===== src/rtl/bram_burst_master.sv =====
// bram_burst_master: burst initiator for one port of a single-port BRAM with
// 1-cycle registered read latency. Read bursts stream out through a 2-entry
// buffer with valid/ready; write bursts are taken from a valid/ready stream.
module bram_burst_master #(
   parameter int DWIDTH = 8,
   parameter int WORDS  = 4096,
   parameter int ADDRS  = $clog2(WORDS),
   parameter int LWIDTH = ADDRS + 1
) (
   input  logic              i_clock,
   input  logic              i_reset,
   input  logic              i_cmd_valid,
   output logic              o_cmd_ready,
   input  logic              i_cmd_write,
   input  logic [ADDRS-1:0]  i_cmd_addr,
   input  logic [LWIDTH-1:0] i_cmd_len,
   output logic              o_mem_we,
   output logic [ADDRS-1:0]  o_mem_addr,
   output logic [DWIDTH-1:0] o_mem_datai,
   input  logic [DWIDTH-1:0] i_mem_datao,
   output logic              o_rd_valid,
   input  logic              i_rd_ready,
   output logic [DWIDTH-1:0] o_rd_data,
   output logic              o_rd_last,
   input  logic              i_wr_valid,
   output logic              o_wr_ready,
   input  logic [DWIDTH-1:0] i_wr_data,
   output logic              o_done
);

   typedef enum logic [1:0] {S_IDLE, S_READ, S_WRITE} state_t;

   localparam logic [ADDRS-1:0] LAST_ADDR = ADDRS'(WORDS - 1);

   state_t                      r_state;
   logic [ADDRS-1:0]            r_addr;
   logic [LWIDTH-1:0]           r_rem;
   logic                        r_mem_we;
   logic [ADDRS-1:0]            r_mem_addr;
   logic [DWIDTH-1:0]           r_mem_datai;
   logic                        r_done;
   logic [1:0][DWIDTH-1:0]      r_fdata;
   logic [1:0]                  r_flast;
   logic [1:0]                  r_cnt;
   logic                        r_inf;
   logic                        r_inf_last;

   logic [ADDRS-1:0]            w_addr_nxt;
   logic                        w_pop;
   logic [2:0]                  w_occ;
   logic                        w_issue;
   logic                        w_wr_hs;
   logic                        w_rd_end;

   // Wrap explicitly so non-power-of-two depths work.
   assign w_addr_nxt = (r_addr == LAST_ADDR) ? '0 : r_addr + 1'b1;
   assign w_pop      = (r_cnt != 2'd0) && i_rd_ready;
   // Occupancy counts a same-cycle pop so full rate needs no bubble while the
   // buffer plus the in-flight word still never exceeds two entries.
   assign w_occ      = 3'(r_cnt) + 3'(r_inf) - 3'(w_pop);
   assign w_issue    = (r_state == S_READ) && (r_rem != '0) && (w_occ < 3'd2);
   assign w_wr_hs    = i_wr_valid && o_wr_ready;
   assign w_rd_end   = w_pop && r_flast[0];

   // During READ the live address counter drives the BRAM so that the word
   // issued this cycle is sampled at the coming edge.
   assign o_cmd_ready = (r_state == S_IDLE);
   assign o_mem_we    = r_mem_we;
   assign o_mem_addr  = (r_state == S_READ) ? r_addr : r_mem_addr;
   assign o_mem_datai = r_mem_datai;
   assign o_rd_valid  = (r_cnt != 2'd0);
   assign o_rd_data   = r_fdata[0];
   assign o_rd_last   = r_flast[0] && (r_cnt != 2'd0);
   assign o_wr_ready  = (r_state == S_WRITE) && (r_rem != '0);
   assign o_done      = r_done;

   // Control FSM with address/length counters and the write port registers.
   always_ff @(posedge i_clock or posedge i_reset) begin
      if (i_reset) begin
         r_state     <= S_IDLE;
         r_addr      <= '0;
         r_rem       <= '0;
         r_mem_we    <= 1'b0;
         r_mem_addr  <= '0;
         r_mem_datai <= '0;
         r_done      <= 1'b0;
      end else begin
         r_done   <= 1'b0;
         r_mem_we <= 1'b0;
         case (r_state)
            S_IDLE: begin
               if (i_cmd_valid) begin
                  r_addr <= i_cmd_addr;
                  r_rem  <= i_cmd_len;
                  if (i_cmd_len == '0) r_done <= 1'b1;
                  else                 r_state <= i_cmd_write ? S_WRITE : S_READ;
               end
            end
            S_READ: begin
               if (w_issue) begin
                  r_addr <= w_addr_nxt;
                  r_rem  <= r_rem - 1'b1;
               end
               if (w_rd_end) begin
                  r_state <= S_IDLE;
                  r_done  <= 1'b1;
               end
            end
            S_WRITE: begin
               if (w_wr_hs) begin
                  r_mem_we    <= 1'b1;
                  r_mem_addr  <= r_addr;
                  r_mem_datai <= i_wr_data;
                  r_addr      <= w_addr_nxt;
                  r_rem       <= r_rem - 1'b1;
               end else if ((r_rem == '0) && r_mem_we) begin
                  r_state <= S_IDLE;
                  r_done  <= 1'b1;
               end
            end
            default: r_state <= S_IDLE;
         endcase
      end
   end

   // In-flight read tracking and the 2-entry output buffer (entry 0 is head).
   always_ff @(posedge i_clock or posedge i_reset) begin
      if (i_reset) begin
         r_inf      <= 1'b0;
         r_inf_last <= 1'b0;
         r_fdata    <= '0;
         r_flast    <= '0;
         r_cnt      <= 2'd0;
      end else begin
         r_inf      <= w_issue;
         r_inf_last <= w_issue && (r_rem == LWIDTH'(1));
         case ({r_inf, w_pop})
            2'b10: begin
               r_fdata[r_cnt[0]] <= i_mem_datao;
               r_flast[r_cnt[0]] <= r_inf_last;
               r_cnt             <= r_cnt + 1'b1;
            end
            2'b01: begin
               r_fdata[0] <= r_fdata[1];
               r_flast[0] <= r_flast[1];
               r_cnt      <= r_cnt - 1'b1;
            end
            2'b11: begin
               if (r_cnt == 2'd1) begin
                  r_fdata[0] <= i_mem_datao;
                  r_flast[0] <= r_inf_last;
               end else begin
                  r_fdata[0] <= r_fdata[1];
                  r_flast[0] <= r_flast[1];
                  r_fdata[1] <= i_mem_datao;
                  r_flast[1] <= r_inf_last;
               end
            end
            default: ;
         endcase
      end
   end

endmodule


===== config.mk =====
export PLATFORM = asap7
export DESIGN_NAME = bram_burst_master
export DESIGN_NICKNAME = d
export VERILOG_FILES = /design/src/rtl/bram_burst_master.sv
export SDC_FILE = /design/constraint.sdc
export NUM_CORES = 1
export LEC_CHECK = 0
export BUFFER_PORTS_ARGS = -buffer_cell BUFx2_ASAP7_75t_R
export CORE_MARGIN = 2.5
export CORE_UTILIZATION = 60
export CORNER = BC
export CTS_BUF_LIST = BUFx16f_ASAP7_75t_R
export CTS_CLUSTER_DIAMETER = 8
export DETAILED_ROUTE_END_ITERATION = 10
export PLACE_DENSITY_LB_ADDON = 0.25
export RECOVER_POWER = 100
export SLEW_MARGIN = 20
export SYNTH_ARGS = -nofsm -noshare
export SYNTH_HDL_FRONTEND = slang
export SYNTH_SLANG_ARGS = --single-unit

===== constraint.sdc =====
# times in ps, capacitances in fF
create_clock -name i_clock -period 550 [get_ports i_clock]
set_clock_uncertainty 15 [all_clocks]
set_input_delay 110 -clock i_clock [delete_from_list [all_inputs] [get_ports i_clock]]
set_output_delay 110 -clock i_clock [all_outputs]
set_load 2 [all_outputs]

Word-level counts from Yosys, hierarchy flattened
Cells that the tools add are included.
W data, S select, Z words.
Cells by class
  $add $sub $neg: 6
  $lt $le $gt $ge: 3
  eq/ne operators: 16
  multiplexer cells: 40
  reduce and logical (&&, ||, !) cells: 23
Operator list (number)
  $mux W12: 5
  $mux W13: 3
  $pmux W13 S3: 1
  $pmux W12 S3: 1
  $logic_not A13 Y1: 2
  $mux W8: 3
  $pmux W8 S3: 1
  $bwmux W16: 1
  $pmux W8 S2: 1
  $ne A2 B2 Y1 const B: 7
  $eq A13 B1 Y1 const B: 1
  $reduce_bool A13 Y1: 1
  $sub A13 B1 Y13 const B: 1
  $add A12 B1 Y12 const B: 1
  $eq A12 B12 Y1 const B: 1
  $mux W2: 6
  $logic_and A1 B1 Y1: 10
  $mux W1: 10
  $demux W8 S1: 1
  $eq A2 B1 Y1 const B: 3
  $eq A2 B2 Y1 const B: 3
  $pmux W1 S3: 2
  $pmux W2 S3: 1
  $reduce_bool A2 Y1: 3
  17 further kinds: 19
Storage, ports and cells
  register bits: 71
  input port bits: 47
  output and inout port bits: 34

Logic depth before layout (Yosys ltp)
Gate-level depths: netlist of run 1.
  depth after elaboration: 7
  mapped depth: 9
  mapped depth without buffers: 6

Worst setup path after synthesis of run 1
No wires, ideal clock.
  path type: register to output
  start: register r_state[0]
  end: output o_mem_addr[3]
  arrival time: 177.2 ps
  data required time: 425.0 ps
  path slack: 247.8 ps
  cell stages (with the launch flop): 7
  cells stage by stage: DFFASRHQNx1 BUFx4f INVx1 BUFx2 NAND2x1 BUFx2 OA21x2
Between the ends
  cells in the longest elaborated chain, start to end: 2
Ends and longest elaborated chain
  start: declaration: RTL line 35  | state_t r_state;
  start signal: assignment: RTL line 96  | else r_state <= i_cmd_write ? S_WRITE : S_READ;
  $eq A2 B1 Y1: RTL line 69  | assign o_mem_addr = (r_state == S_READ) ? r_addr : r_mem_addr;
  $mux W12: RTL line 69
  end: declaration: RTL line 18  | output logic [ADDRS-1:0] o_mem_addr,
No other way between the ends.

Worst setup path in the final report of run 1
  start: register r_state[1]
  end: register r_addr[11]
Between the ends
  cells in the longest elaborated chain, start to end: 5
Ends and longest elaborated chain
  $eq A2 B2 Y1 / $eq A2 B1 Y1 (equally long branches): RTL line 74, 90, 61
  $logic_and A1 B1 Y1 (on tied branches): RTL line 74, 61
  $logic_and A1 B1 Y1 (on tied branches): RTL line 62, 61
  $ne A2 B2 Y1 (no line)
  $reduce_and A4 Y1 (no line)
  end signal: assignment: RTL line 93  | r_addr <= i_cmd_addr;
  end signal: assignment: RTL line 101  | r_addr <= w_addr_nxt;
  end signal: assignment: RTL line 114  | r_addr <= w_addr_nxt;
  end: declaration: RTL line 36  | logic [ADDRS-1:0] r_addr;
Several ways; a longest one is shown, not always the timed one.
A chain may end at the register's enable or synchronous reset.

==> results of run 1 <==
-- worst max-delay path by stage --
stage	depth (start not counted)	end
floorplan	6	o_mem_addr[3]
global placement	6	r_addr[4]
detailed placement	6	r_addr[11]
CTS	6	r_addr[11]
global route	6	r_addr[11]
finish	6	r_addr[11]
-- routing by layer --
metal	GRT usage [%]	share of wire (%)	vias up
M7	0	0	-
M6	0	0	0
M5	2.08	3.5	0
M4	2.66	14	53
M3	12.9	46	408
M2	17.0	36	2549
M1	-	-	1721
-- stage by stage --
stage               utilization (%)  hold WS [ps]  setup WS (ps)
detailed placement             69.5          23.3            161
CTS                            72.7          23.8            158
floorplan                         -          22.1            248
global route                   72.7          25.1            131
global placement               69.5          24.5            170
finish                         72.7          24.4            142
-- cell usage after synthesis, types with 2 or more instances --
library cell,n,share of area (%)
AND2x2,15,2.1
AND3x1,26,3.6
AND4x1,5,0.81
AND5x1,3,0.56
AO21x1,23,3.2
AO32x1,2,0.37
AOI211x1,2,0.56
AOI21x1,23,4.3
AOI22x1,9,2.1
BUFx2,28,3.3
BUFx3,6,0.84
BUFx4f,4,0.74
BUFx6f,2,0.47
DFFASRHQNx1,71,43
INVx1,49,3.4
NAND2x1,29,4.0
NOR2x1,15,2.1
OA211x2,18,3.3
OA21x2,40,6.5
OA22x2,4,0.93
OAI22x1,27,6.3
OR2x2,11,1.5
OR3x1,10,1.4
OR4x1,7,1.1
OR5x1,3,0.56
XNOR2x2,2,0.51
-- power by group --
part / internal, W / switching (W)
Clock: 0.000152 / 0.0000842
Combinational: 0.000373 / 0.000394
Sequential: 0.000344 / 0.000115
-- final cells by class --
type | instances | area, um2 | area share (%)
Clock buffer | 9 | 2.89 | 3.92
Clock inverter | 7 | 0.379 | 0.514
Inverter | 50 | 2.19 | 2.97
Multi-Input combinational cell | 282 | 30.2 | 40.9
Sequential cell | 71 | 26.9 | 36.5
Tap cell | 74 | 2.16 | 2.93
Tie cell | 71 | 3.11 | 4.21
Timing Repair Buffer | 81 | 5.90 | 8.01
-- critical path, delay by kind of cell (launching register included) --
| kind | cells | cell delay [ps] |
|---|---|---|
| AOI/OAI and AO/OA | 2 | 95 |
| buffers and inverters | 2 | 79 |
| DFF | 1 | 79 |
| and+or+nand+nor | 2 | 114 |
-- cell families after synthesis --
kind of cell | Yosys count | share of synthesized area, %
xor+xnor | 3 | 0.768
simple gates | 126 | 18.3
flops | 71 | 42.9
compound gates | 153 | 29.1
buf+inv | 90 | 8.84
other cells | 1 | 0.0698
-- flip-flops by register name, indices dropped and copies added (netlist names) --
signal and count:
r_rem 13, r_addr 12, r_mem_addr 12, o_mem_datai 8, o_rd_data 8, r_fdata 8, r_cnt 2, r_flast 2
r_state 2, o_done 1, o_mem_we 1, r_inf 1, r_inf_last 1
==> impl_results.md, run 1 <==
- Status: finished with violations
- Failing checks: max-capacitance violations, max-slew violations
- Via-per-instance ratio: 7.33
- DRC errors left: 0
- Routed len/inst: 2.11 um
- Htree depth: 3
- CP max-delay cell: NAND2x1
- Fin area: 73.7 um2
- Crit path launch: r_state[1]
- # rows: 37
- Yosys cell types: 36
- Max VDD drop: 0.00648 V
- Gate Count Post-Synth: 444
- Die area: 232 um2
- Leakage Power: 35.5 nW
- Nets: 613
- Core ar.: 101 um2
- Via count: 4731
- Commonest cells after routing, fill and taps aside: 81 x BUFx2, 71 x DFFASRHQNx1, 71 x TIEHIx1
- FF-to-FF End: r_addr[11]
- RR Startpoint: r_state[1]
- Synth-to-layout area growth: 17.6%
- Rel. slew slack: -35.8%
- Largest stage delay, worst path: 84 ps
- Die width: 15.2 um
- WHS Endpoint: r_rem[7]
- Detail Placement HPWL: 1.00 mm
- Worst endpoint data arrival time: 415 ps
- Beginning of the worst hold path: r_rem[7]
- IO buf count: 80
- First-pass GRT wire length: 2.15 mm
- Clock buffer count from CTS: 9
- GRT Util Overall: 7.04%
- Worst-path cell chain: INVx1 -> AND4x1 -> AOI221x1 -> NAND2x1 -> BUFx2 -> OA22x2
- Worst-margin pin slew: 435 ps
- Detailed router's first-iteration violation count: 141
- DR pass1 iterations: 4
- Syn. warnings: 1
- Hold_buf cts: 0
- M4 wire len: 196 um
- Power per Cell Area: 19800 nW/um2
- Sequential share of the synthesized area: 42.9%
- N_diodes: 0
- CTS tree: built
- RSZ-0062 raised after global routing: no
- Maxcap violations: 1
- Routed Antenna Nets: 0
- Post-cts sizing count: 0
- Longest Clk Path Bufs: 2
- Worst-skew pair later-pin latency: 37 ps
- Fmax: 2450 MHz
- Most used DFF post-synth: DFFASRHQNx1
- Placed insts: 629
- CP Max Fanout: 24
- Routed wl M3: 632 um
- Mean Syn Cell Area: 0.141 um2
- Starting Density: 61.8%
- Total congestion overflow: 0
- R2R cell count: 6
- Fin. Hold Viols: 0
- Worst Setup Start Kind: register
- Die span in y: 15.2 um
- CP Data Required Time: 557 ps
- FF+latch count, synth: 71
- Setup bufs post-CTS: 0
- Max Slew Vio Count: 72
- Filler cell count: 529
- Final Power: 0.00146 W
- Clk slew on worst S/H paths: 8 ps
- GPL Wtd Cong: 0.536
- Cell Area, Placed: 70.5 um2
- Number of global-route vias before repair: 4116
- Routed Wire Length: 1.36 mm
- Hold Path Cell Cnt: 1
- Critical path type: register to register
- Commonest non-fill, non-tap cell in the layout: BUFx2
- Setup-failing EPs final: 0
- Root Buffer: BUFx16f
- CP endpoint kind: register
- M2 wire length: 486 um
- Ys async rst share: 100%
- Clk sink count: 71
- Cell Count, Final, Fillers Out: 645
- Final worst path period share: 74.2%
- Share of post-route cells with drive strength above 1: 33.3%
- Period minus WS final: 408 ps
- Num ports: 81
- Hold Path Class: register to register
- R2r setup slk: 142 ps
- Mapped cell area: 62.7 um2
- Setup TNS: 0 ps
- Largest net degree at the start of global routing: 72
Power figures use the tool's default switching activity.
==> run 2, diff against run 1 <==
--- a/config.mk
+++ b/config.mk
@@ -7,7 +7,7 @@
 export LEC_CHECK = 0
 export BUFFER_PORTS_ARGS = -buffer_cell BUFx2_ASAP7_75t_R
 export CORE_MARGIN = 2.5
-export CORE_UTILIZATION = 60
+export CORE_UTILIZATION = 52
 export CORNER = BC
 export CTS_BUF_LIST = BUFx16f_ASAP7_75t_R
 export CTS_CLUSTER_DIAMETER = 8
==> constraint.sdc (replaced) <==
# times in ps, capacitances in fF
create_clock -name i_clock -period 330 [get_ports i_clock]
set_clock_uncertainty 15 [all_clocks]
set_input_delay 66 -clock i_clock [delete_from_list [all_inputs] [get_ports i_clock]]
set_output_delay 66 -clock i_clock [all_outputs]
set_load 2 [all_outputs]
==> run 2 against run 1 <==
  * The run now ends clean
  * First-iteration DRC count rose by 30%
  * Via count fell by 2.3%
  * Non-clock buffer count rose by 10
  * Final cell count rose by 2.2%
  * Sequential share of layout area fell by 0.45 points
  * Worst setup slack got worse by 98 ps
  * Total power rose by 67%
  * Design area rose by 1.2%
  * Combinational power rose by 69%
  * Global-route usage fell by 0.65 points
==> impl_results.md, run 2 (synthesis gave the netlist of run 1 again) <==
- Hold Path Cell Cnt: 1 (unchanged)
- Clk slew on worst S/H paths: 9 ps (about the same)
- IO buf count: 80 (unchanged)
- Routed len/inst: 2.08 um (-1.4%)
- Hold slack final: 24.9 ps (+0.569 ps)
- Number of flip-flops in the largest register: 13 (unchanged)
- Die area: 255 um2 (+10%)
- Fmax: 3500 MHz
- Die width: 16.0 um (+5.0%)
- Regs by FF count: r_rem (13), r_addr (12), r_mem_addr (12)
- Delay-heaviest family, CP: simple AND/OR/NAND/NOR gates
- Detailed router's first-iteration violation count: 183 (+30%)
- R2R cell count: 6 (unchanged)
- Worst Setup Start Kind: register
- Number of global-route vias before repair: 4208 (+2.2%)
- WP depth: 4 (-2)
- Power per Cell Area: 32600 nW/um2 (+65%)
- Longest Clk Path Bufs: 2 (unchanged)
- CTS tree: built
- Setup-failing EPs final: 0 (unchanged)
- Via count: 4620 (-2.3%)
- Max VDD drop: 0.0143 V (+120%)
- Fin area: 74.6 um2 (+1.2%)
- Setup bufs post-CTS: 0 (unchanged)
- Leakage Power: 36.2 nW (+2.0%)
- Status: finished clean
- Period minus WS final: 286 ps
- Share of post-route cells with drive strength above 1: 34.6% (+1.3 points)
- Critical path type: register to output port
- CP endpoint kind: output port
- Detail Placement HPWL: 1.02 mm (+1.7%)
- DR pass1 iterations: 4 (unchanged)
- M2 wire length: 524 um (+7.8%)
- GPL Wtd Cong: 0.546 (+1.9%)
- First-pass GRT wire length: 2.19 mm (+1.7%)
- Worst-path cell chain: AND4x1 -> NAND3x1 -> AND2x2 -> BUFx2
- Commonest non-fill, non-tap cell in the layout: BUFx2
- Largest register by flop count: r_rem
- Routed wl M3: 615 um (-2.7%)
- Final worst path period share: 86.7%
- # rows: 39 (+5.4%)
- Routed Antenna Nets: 0 (unchanged)
- DRC errors left: 0 (unchanged)
- CP max-delay cell: DFFASRHQNx1
- M4 wire len: 173 um (-12%)
- Cell Area, Placed: 71.6 um2 (+1.6%)
- Core ar.: 115 um2 (+13%)
- Rel. slew slack: 18.1% (+54 points)
- Num ports: 81 (unchanged)
- Max Slew Vio Count: 0 (-100%)
- CP Data Required Time: 249 ps (-308 ps)
- CP bufs+invs: 1 (-1)
- Via-per-instance ratio: 7.01 (-4.4%)
- Setup TNS: 0 ps (unchanged)
- Hold_buf cts: 0 (unchanged)
- Die span in y: 16.0 um (+5.0%)
- GRT Util Overall: 6.39% (-0.65 points)
- Hold Path Class: register to register
- Total congestion overflow: 0 (unchanged)
- Root Buffer: BUFx16f
- Htree depth: 3 (unchanged)
- Routed Wire Length: 1.37 mm (+0.73%)
- Cell Count, Final, Fillers Out: 659 (+2.2%)
- Synth-to-layout area growth: 19.1%
- Clock buffer count from CTS: 9 (unchanged)
- Largest stage delay, worst path: 54 ps (-30 ps)
- Largest net degree at the start of global routing: 41 (-43%)
- Placed insts: 643 (+2.2%)
- Starting Density: 54.6% (-7.2 points)
- Maxcap violations: 0 (-1)
- Nets: 623 (+1.6%)
- Worst endpoint data arrival time: 205 ps (-210 ps)
- RSZ-0062 raised after global routing: no
- Clk sink count: 71 (unchanged)
- Post-cts sizing count: 0 (unchanged)
- Commonest cells after routing, fill and taps aside: 87 x BUFx2, 71 x DFFASRHQNx1, 71 x TIEHIx1
- Worst-margin pin slew: 262 ps (-173 ps)
- Fin. Hold Viols: 0 (unchanged)
- N_diodes: 0 (unchanged)
- Worst-skew pair later-pin latency: 37 ps (about the same)
- CP Max Fanout: 9 (-63%)
## run 2: cell count changes in the layout (fill, tap and decap cells not counted), sizes merged
cell / change
BUF: +10
## run 2: area by class of cell
type | count | area (um2)
clock buffers | 9 | 2.89
clock inverters | 7 | 0.394
fillers | 598 | 40.2
inverters | 50 | 2.19
multi-input cells | 282 | 30.2
flip-flops and latches | 71 | 26.9
well taps | 78 | 2.27
tie cells | 71 | 3.11
repair buffers | 91 | 6.69
## run 2: metal layers
layer  global-route usage, %  up-vias  part of all wire (%)
M5                      2.56        0                   4.3
M7                         0        -                     0
M3                      11.3      319                    45
M2                      15.0     2517                    38
M4                      2.69       43                    13
M6                         0        0                     0
M1                         -     1741                     -
## run 2: worst register-to-register path, delay by kind of cell, from the launching register on
family	cells	stage delay [ps]
AO/OA/AOI/OAI	2	32
XOR/XNOR	1	66
buffers and inverters	2	91
flip-flops	1	43
AND/OR/NAND/NOR	1	15
## run 2: power by group
group	internal (W)	switching [W]	total (W)
logic	0.000622	0.000673	0.00130
clock network	0.000253	0.000143	0.000396
registers	0.000571	0.000174	0.000745
total	0.00145	0.000990	0.00244
## run 2: final timing paths
path                            start              to  slack [ps]
setup / recovery             r_rem[1]      o_wr_ready          44
hold / removal               r_rem[7]        r_rem[7]          25
setup reg to reg           r_state[1]        r_rem[9]          52
hold reg to reg              r_rem[7]        r_rem[7]          25
max in group asynchronous     i_reset    o_rd_data[1]         106
min in group asynchronous     i_reset  o_mem_datai[2]          77
## run 2: per-stage QoR
| stage | utilization [%] | total power [W] | worst slack, ps |
|---|---|---|---|
| after floorplan | - | 0.00189 | 71.8 |
| after global placement | 62.4 | 0.00204 | 77.1 |
| after detailed placement | 62.4 | 0.00206 | 74.6 |
| after CTS | 65.2 | 0.00246 | 45.5 |
| after global routing | 65.0 | 0.00253 | 36.1 |
| final | 65.0 | 0.00244 | 43.9 |
==> run 3, diff against run 2 <==
--- a/config.mk
+++ b/config.mk
@@ -5,6 +5,7 @@
 export SDC_FILE = /design/constraint.sdc
 export NUM_CORES = 1
 export LEC_CHECK = 0
+export ABC_AREA = 1
 export BUFFER_PORTS_ARGS = -buffer_cell BUFx2_ASAP7_75t_R
 export CORE_MARGIN = 2.5
 export CORE_UTILIZATION = 52
@@ -14,6 +15,7 @@
 export DETAILED_ROUTE_END_ITERATION = 10
 export PLACE_DENSITY_LB_ADDON = 0.25
 export RECOVER_POWER = 100
+export REMOVE_ABC_BUFFERS = 1
 export SLEW_MARGIN = 20
 export SYNTH_ARGS = -nofsm -noshare
 export SYNTH_HDL_FRONTEND = slang
==> run 3 against run 2 <==
  * Wire length rose by 5.0%
  * Synthesized cell count rose by 12%
  * Critical path depth grew 7
==> impl_results.md, run 3 <==
- N_diodes: 0 (unchanged)
- Most used routing layer: M2
- Largest net degree at the start of global routing: 41 (unchanged)
- Worst-margin pin slew: 244 ps (-17.6 ps)
- Rel. slew slack: 23.6% (+5.5 points)
- FF+latch count, synth: 71 (unchanged)
- Total congestion overflow: 0 (unchanged)
- Worst-skew pair later-pin latency: 37 ps (about the same)
- RR Startpoint: r_rem[0]
- Most used DFF post-synth: DFFASRHQNx1
- Die width: 16.3 um (+1.9%)
- R2R cell count: 11 (+5)
- Clock buffer count from CTS: 9 (unchanged)
- CP Data Required Time: 337 ps (+88 ps)
- Clk sink count: 71 (unchanged)
- GPL Wtd Cong: 0.554 (+1.4%)
- Period minus WS final: 311 ps (+25.0 ps)
- M2 usage: 15.3% (+0.30 points)
- Yosys top cell by area: DFFASRHQNx1
- R2r setup slk: 19 ps (-33 ps)
- Commonest cells after routing, fill and taps aside: 85 x BUFx2, 77 x INVx1, 71 x DFFASRHQNx1, 71 x TIEHIx1, 62 x OAI21x1
- Die span in y: 16.3 um (+1.9%)
- Sequential Power Share: 28.2% (-2.4 points)
- Yosys cell types: 33 (-8.3%)
- Via-per-instance ratio: 6.66 (-5.0%)
- Gate Count Post-Synth: 499 (+12%)
- Routed len/inst: 1.99 um (-4.4%)
- Filler cell count: 680 (+14%)
- Power per Cell Area: 31300 nW/um2 (-4.1%)
- Longest Clk Path Bufs: 2 (unchanged)
- Hold Path Class: register to register
- Via count: 4824 (+4.4%)
- Pint: 0.00138 W (-4.4%)
- Placed insts: 708 (+10%)
- Register Area: 26.9 um2 (unchanged)
- Worst endpoint data arrival time: 318 ps (+113 ps)
- Worst Setup Start Kind: register
- Max Slew Vio Count: 0 (unchanged)
- Routed Wire Length: 1.44 mm (+5.0%)
- Leakage Power: 37.8 nW (+4.4%)
- CP Max Fanout: 27 (+18)
- Ys async rst share: 100% (unchanged)
- Clock Power Share: 16.1% (-0.2 points)
- Routed Antenna Nets: 0 (unchanged)
- GRT Util Overall: 6.70% (+0.31 points)
- GR Util M3: 12.7% (+1.5 points)
- CP endpoint kind: register
- Mean Syn Cell Area: 0.133 um2 (-5.9%)
- Core ar.: 124 um2 (+8.3%)
- DRC errors left: 0 (unchanged)
- Fin. Hold Viols: 0 (unchanged)
- # rows: 41 (+5.1%)
- Most frequent cells after synthesis: 77 x INVx1, 71 x DFFASRHQNx1, 62 x OAI21x1
- Detailed router's first-iteration violation count: 113 (-38%)
- Final Power: 0.00247 W (+1.4%)
- IO buf count: 80 (unchanged)
- Hold Path Cell Cnt: 1 (unchanged)
- Crit path launch: r_rem[0]
- M4 usage: 2.70% (+0.011 points)
- Hold_buf cts: 0 (unchanged)
- Count leader, synth: INVx1
- Multi-input gate area: 33.0 um2 (+9.3%)
- CTS tree: built
- Area share of the leading cell type in the synthesized netlist: 40.6% (-2.3 points)
- Sw frac: 44.1% (+3.4 points)
- Clk slew on worst S/H paths: 8 ps (about the same)
- Max VDD drop: 0.0155 V (+8.3%)
- Final worst path period share: 94.3% (+7.6 points)
- Setup-failing EPs final: 0 (unchanged)
- Detail Placement HPWL: 1.11 mm (+8.9%)
- Status: finished clean
- Htree depth: 3 (unchanged)
- Area contributors post-synth: DFFASRHQNx1 41%, OAI21x1 11%, NAND2x1 7.9%
- Combinational Power Share: 55.6% (+2.4 points)
- First-pass GRT wire length: 2.32 mm (+6.1%)
- Largest register by flop count: r_rem
- Share of post-route cells with drive strength above 1: 25.7% (-8.9 points)
- Mapped cell area: 66.3 um2 (+5.7%)
- Number of global-route vias before repair: 4527 (+7.6%)
- DR pass1 iterations: 4 (unchanged)
- Critical path type: register to register
- FF-to-FF End: r_mem_addr[10]
- Die area: 265 um2 (+3.9%)
- Setup bufs post-CTS: 0 (unchanged)
- Sequential share of the synthesized area: 40.6% (-2.3 points)
- Cell Count, Final, Fillers Out: 724 (+9.9%)
- Starting Density: 53.3% (-1.3 points)
- Psw: 0.00109 W (+10%)
- Root Buffer: BUFx16f
- Post-cts sizing count: 0 (unchanged)
- Num ports: 81 (unchanged)
- Number of flip-flops in the largest register: 13 (unchanged)
- Worst setup path endpoint: r_mem_addr[10]
- Nets: 684 (+9.8%)
- Synth-to-layout area growth: 19.2% (about the same)
- Commonest non-fill, non-tap cell in the layout: BUFx2
- Regs by FF count: r_rem (13), r_addr (12), r_mem_addr (12)
- RSZ-0062 raised after global routing: no
- Syn. warnings: 1 (unchanged)
- Fmax: 3210 MHz (-8.0%)
- Maxcap violations: 0 (unchanged)
run 3: changes by cell type after synthesis, moves of 11 or more:
cell	change
OAI21x1	+61
NAND2x1	+31
INVx1	+28
OAI22x1	-26
OA211x2	-18
AO21x1	+14
XOR2x2	+13
AND2x2	-12
AOI21x1	-12
NOR2x1	+11
OA21x2	-11
run 3: cell type report:
type / instances / share of cell area, %
Tap cell: 82 / 3.03
Tie cell: 71 / 3.93
Inverter: 79 / 4.43
Clock inverter: 7 / 0.517
Timing Repair Buffer: 91 / 8.58
Sequential cell: 71 / 34.1
Multi-Input combinational cell: 314 / 41.8
Clock buffer: 9 / 3.66
run 3: logic make-up (layout without fill, tap and decap cells):
logic type | Yosys count | after routing | synth area share (%)
other | 1 | 71 | 0.0660
DFF | 71 | 71 | 40.6
and+or+nand+nor | 147 | 147 | 21.1
AOI/OAI and AO/OA | 152 | 152 | 25.1
xor gates and xnor gates | 15 | 15 | 3.63
buffers and inverters | 113 | 186 | 9.53
run 3: metrics by stage:
| step | util [%] | worst slack (ps) | setup TNS (ps) | cell area (um2) | hold slack [ps] |
|---|---|---|---|---|---|
| after floorplan | - | -13.1 | -209 | 66.5 | 21.6 |
| after global placement | 61.0 | 41.7 | 0 | 75.9 | 22.5 |
| after detailed placement | 61.0 | 32.9 | 0 | 75.9 | 22.7 |
| after CTS | 63.7 | 3.89 | 0 | 79.2 | 23.0 |
| after global routing | 63.5 | 6.82 | 0 | 79.0 | 23.9 |
| final | 63.5 | 18.9 | 0 | 79.0 | 22.9 |
run 3: metal layers:
layer / wire (um) / share of wire (%)
M7: 0 / 0
M3: 668 / 46
M5: 56 / 3.9
M6: 0 / 0
M4: 174 / 12
M2: 542 / 38
run 3: worst max-delay path, cell delays in order, from the launching register on:
cell	delay (ps)
DFFASRHQNx1	54
NAND2x2	22
NOR2x2	19
NAND2x2	20
NOR2x2	14
INVx2	11
NAND2x1	9
INVx2	16
NAND2x1	18
BUFx2	45
NAND2x1	18
OA21x2	18
run 3: worst min-delay path by stage:
stage	slack, ps	start	to
2_1_floorplan	22	r_fdata[10]	r_fdata[10]
3_3_place_gp	22	r_flast[1]	r_flast[1]
3_5_place_dp	23	r_flast[1]	r_flast[1]
4_1_cts	23	r_flast[1]	r_flast[1]
5_1_grt	24	r_fdata[9]	r_fdata[9]
6_report	23	r_fdata[9]	r_fdata[9]
run 3: power groups by stage:
| stage | clock (W) | combinational, W | sequential (W) |
|---|---|---|---|
| 2_1_floorplan | 0 | 0.00112 | 0.000694 |
| 3_3_place_gp | 0 | 0.00137 | 0.000698 |
| 3_5_place_dp | 0 | 0.00139 | 0.000702 |
| 4_1_cts | 0.000401 | 0.00139 | 0.000698 |
| 5_1_grt | 0.000412 | 0.00145 | 0.000708 |
| 6_report | 0.000398 | 0.00138 | 0.000698 |
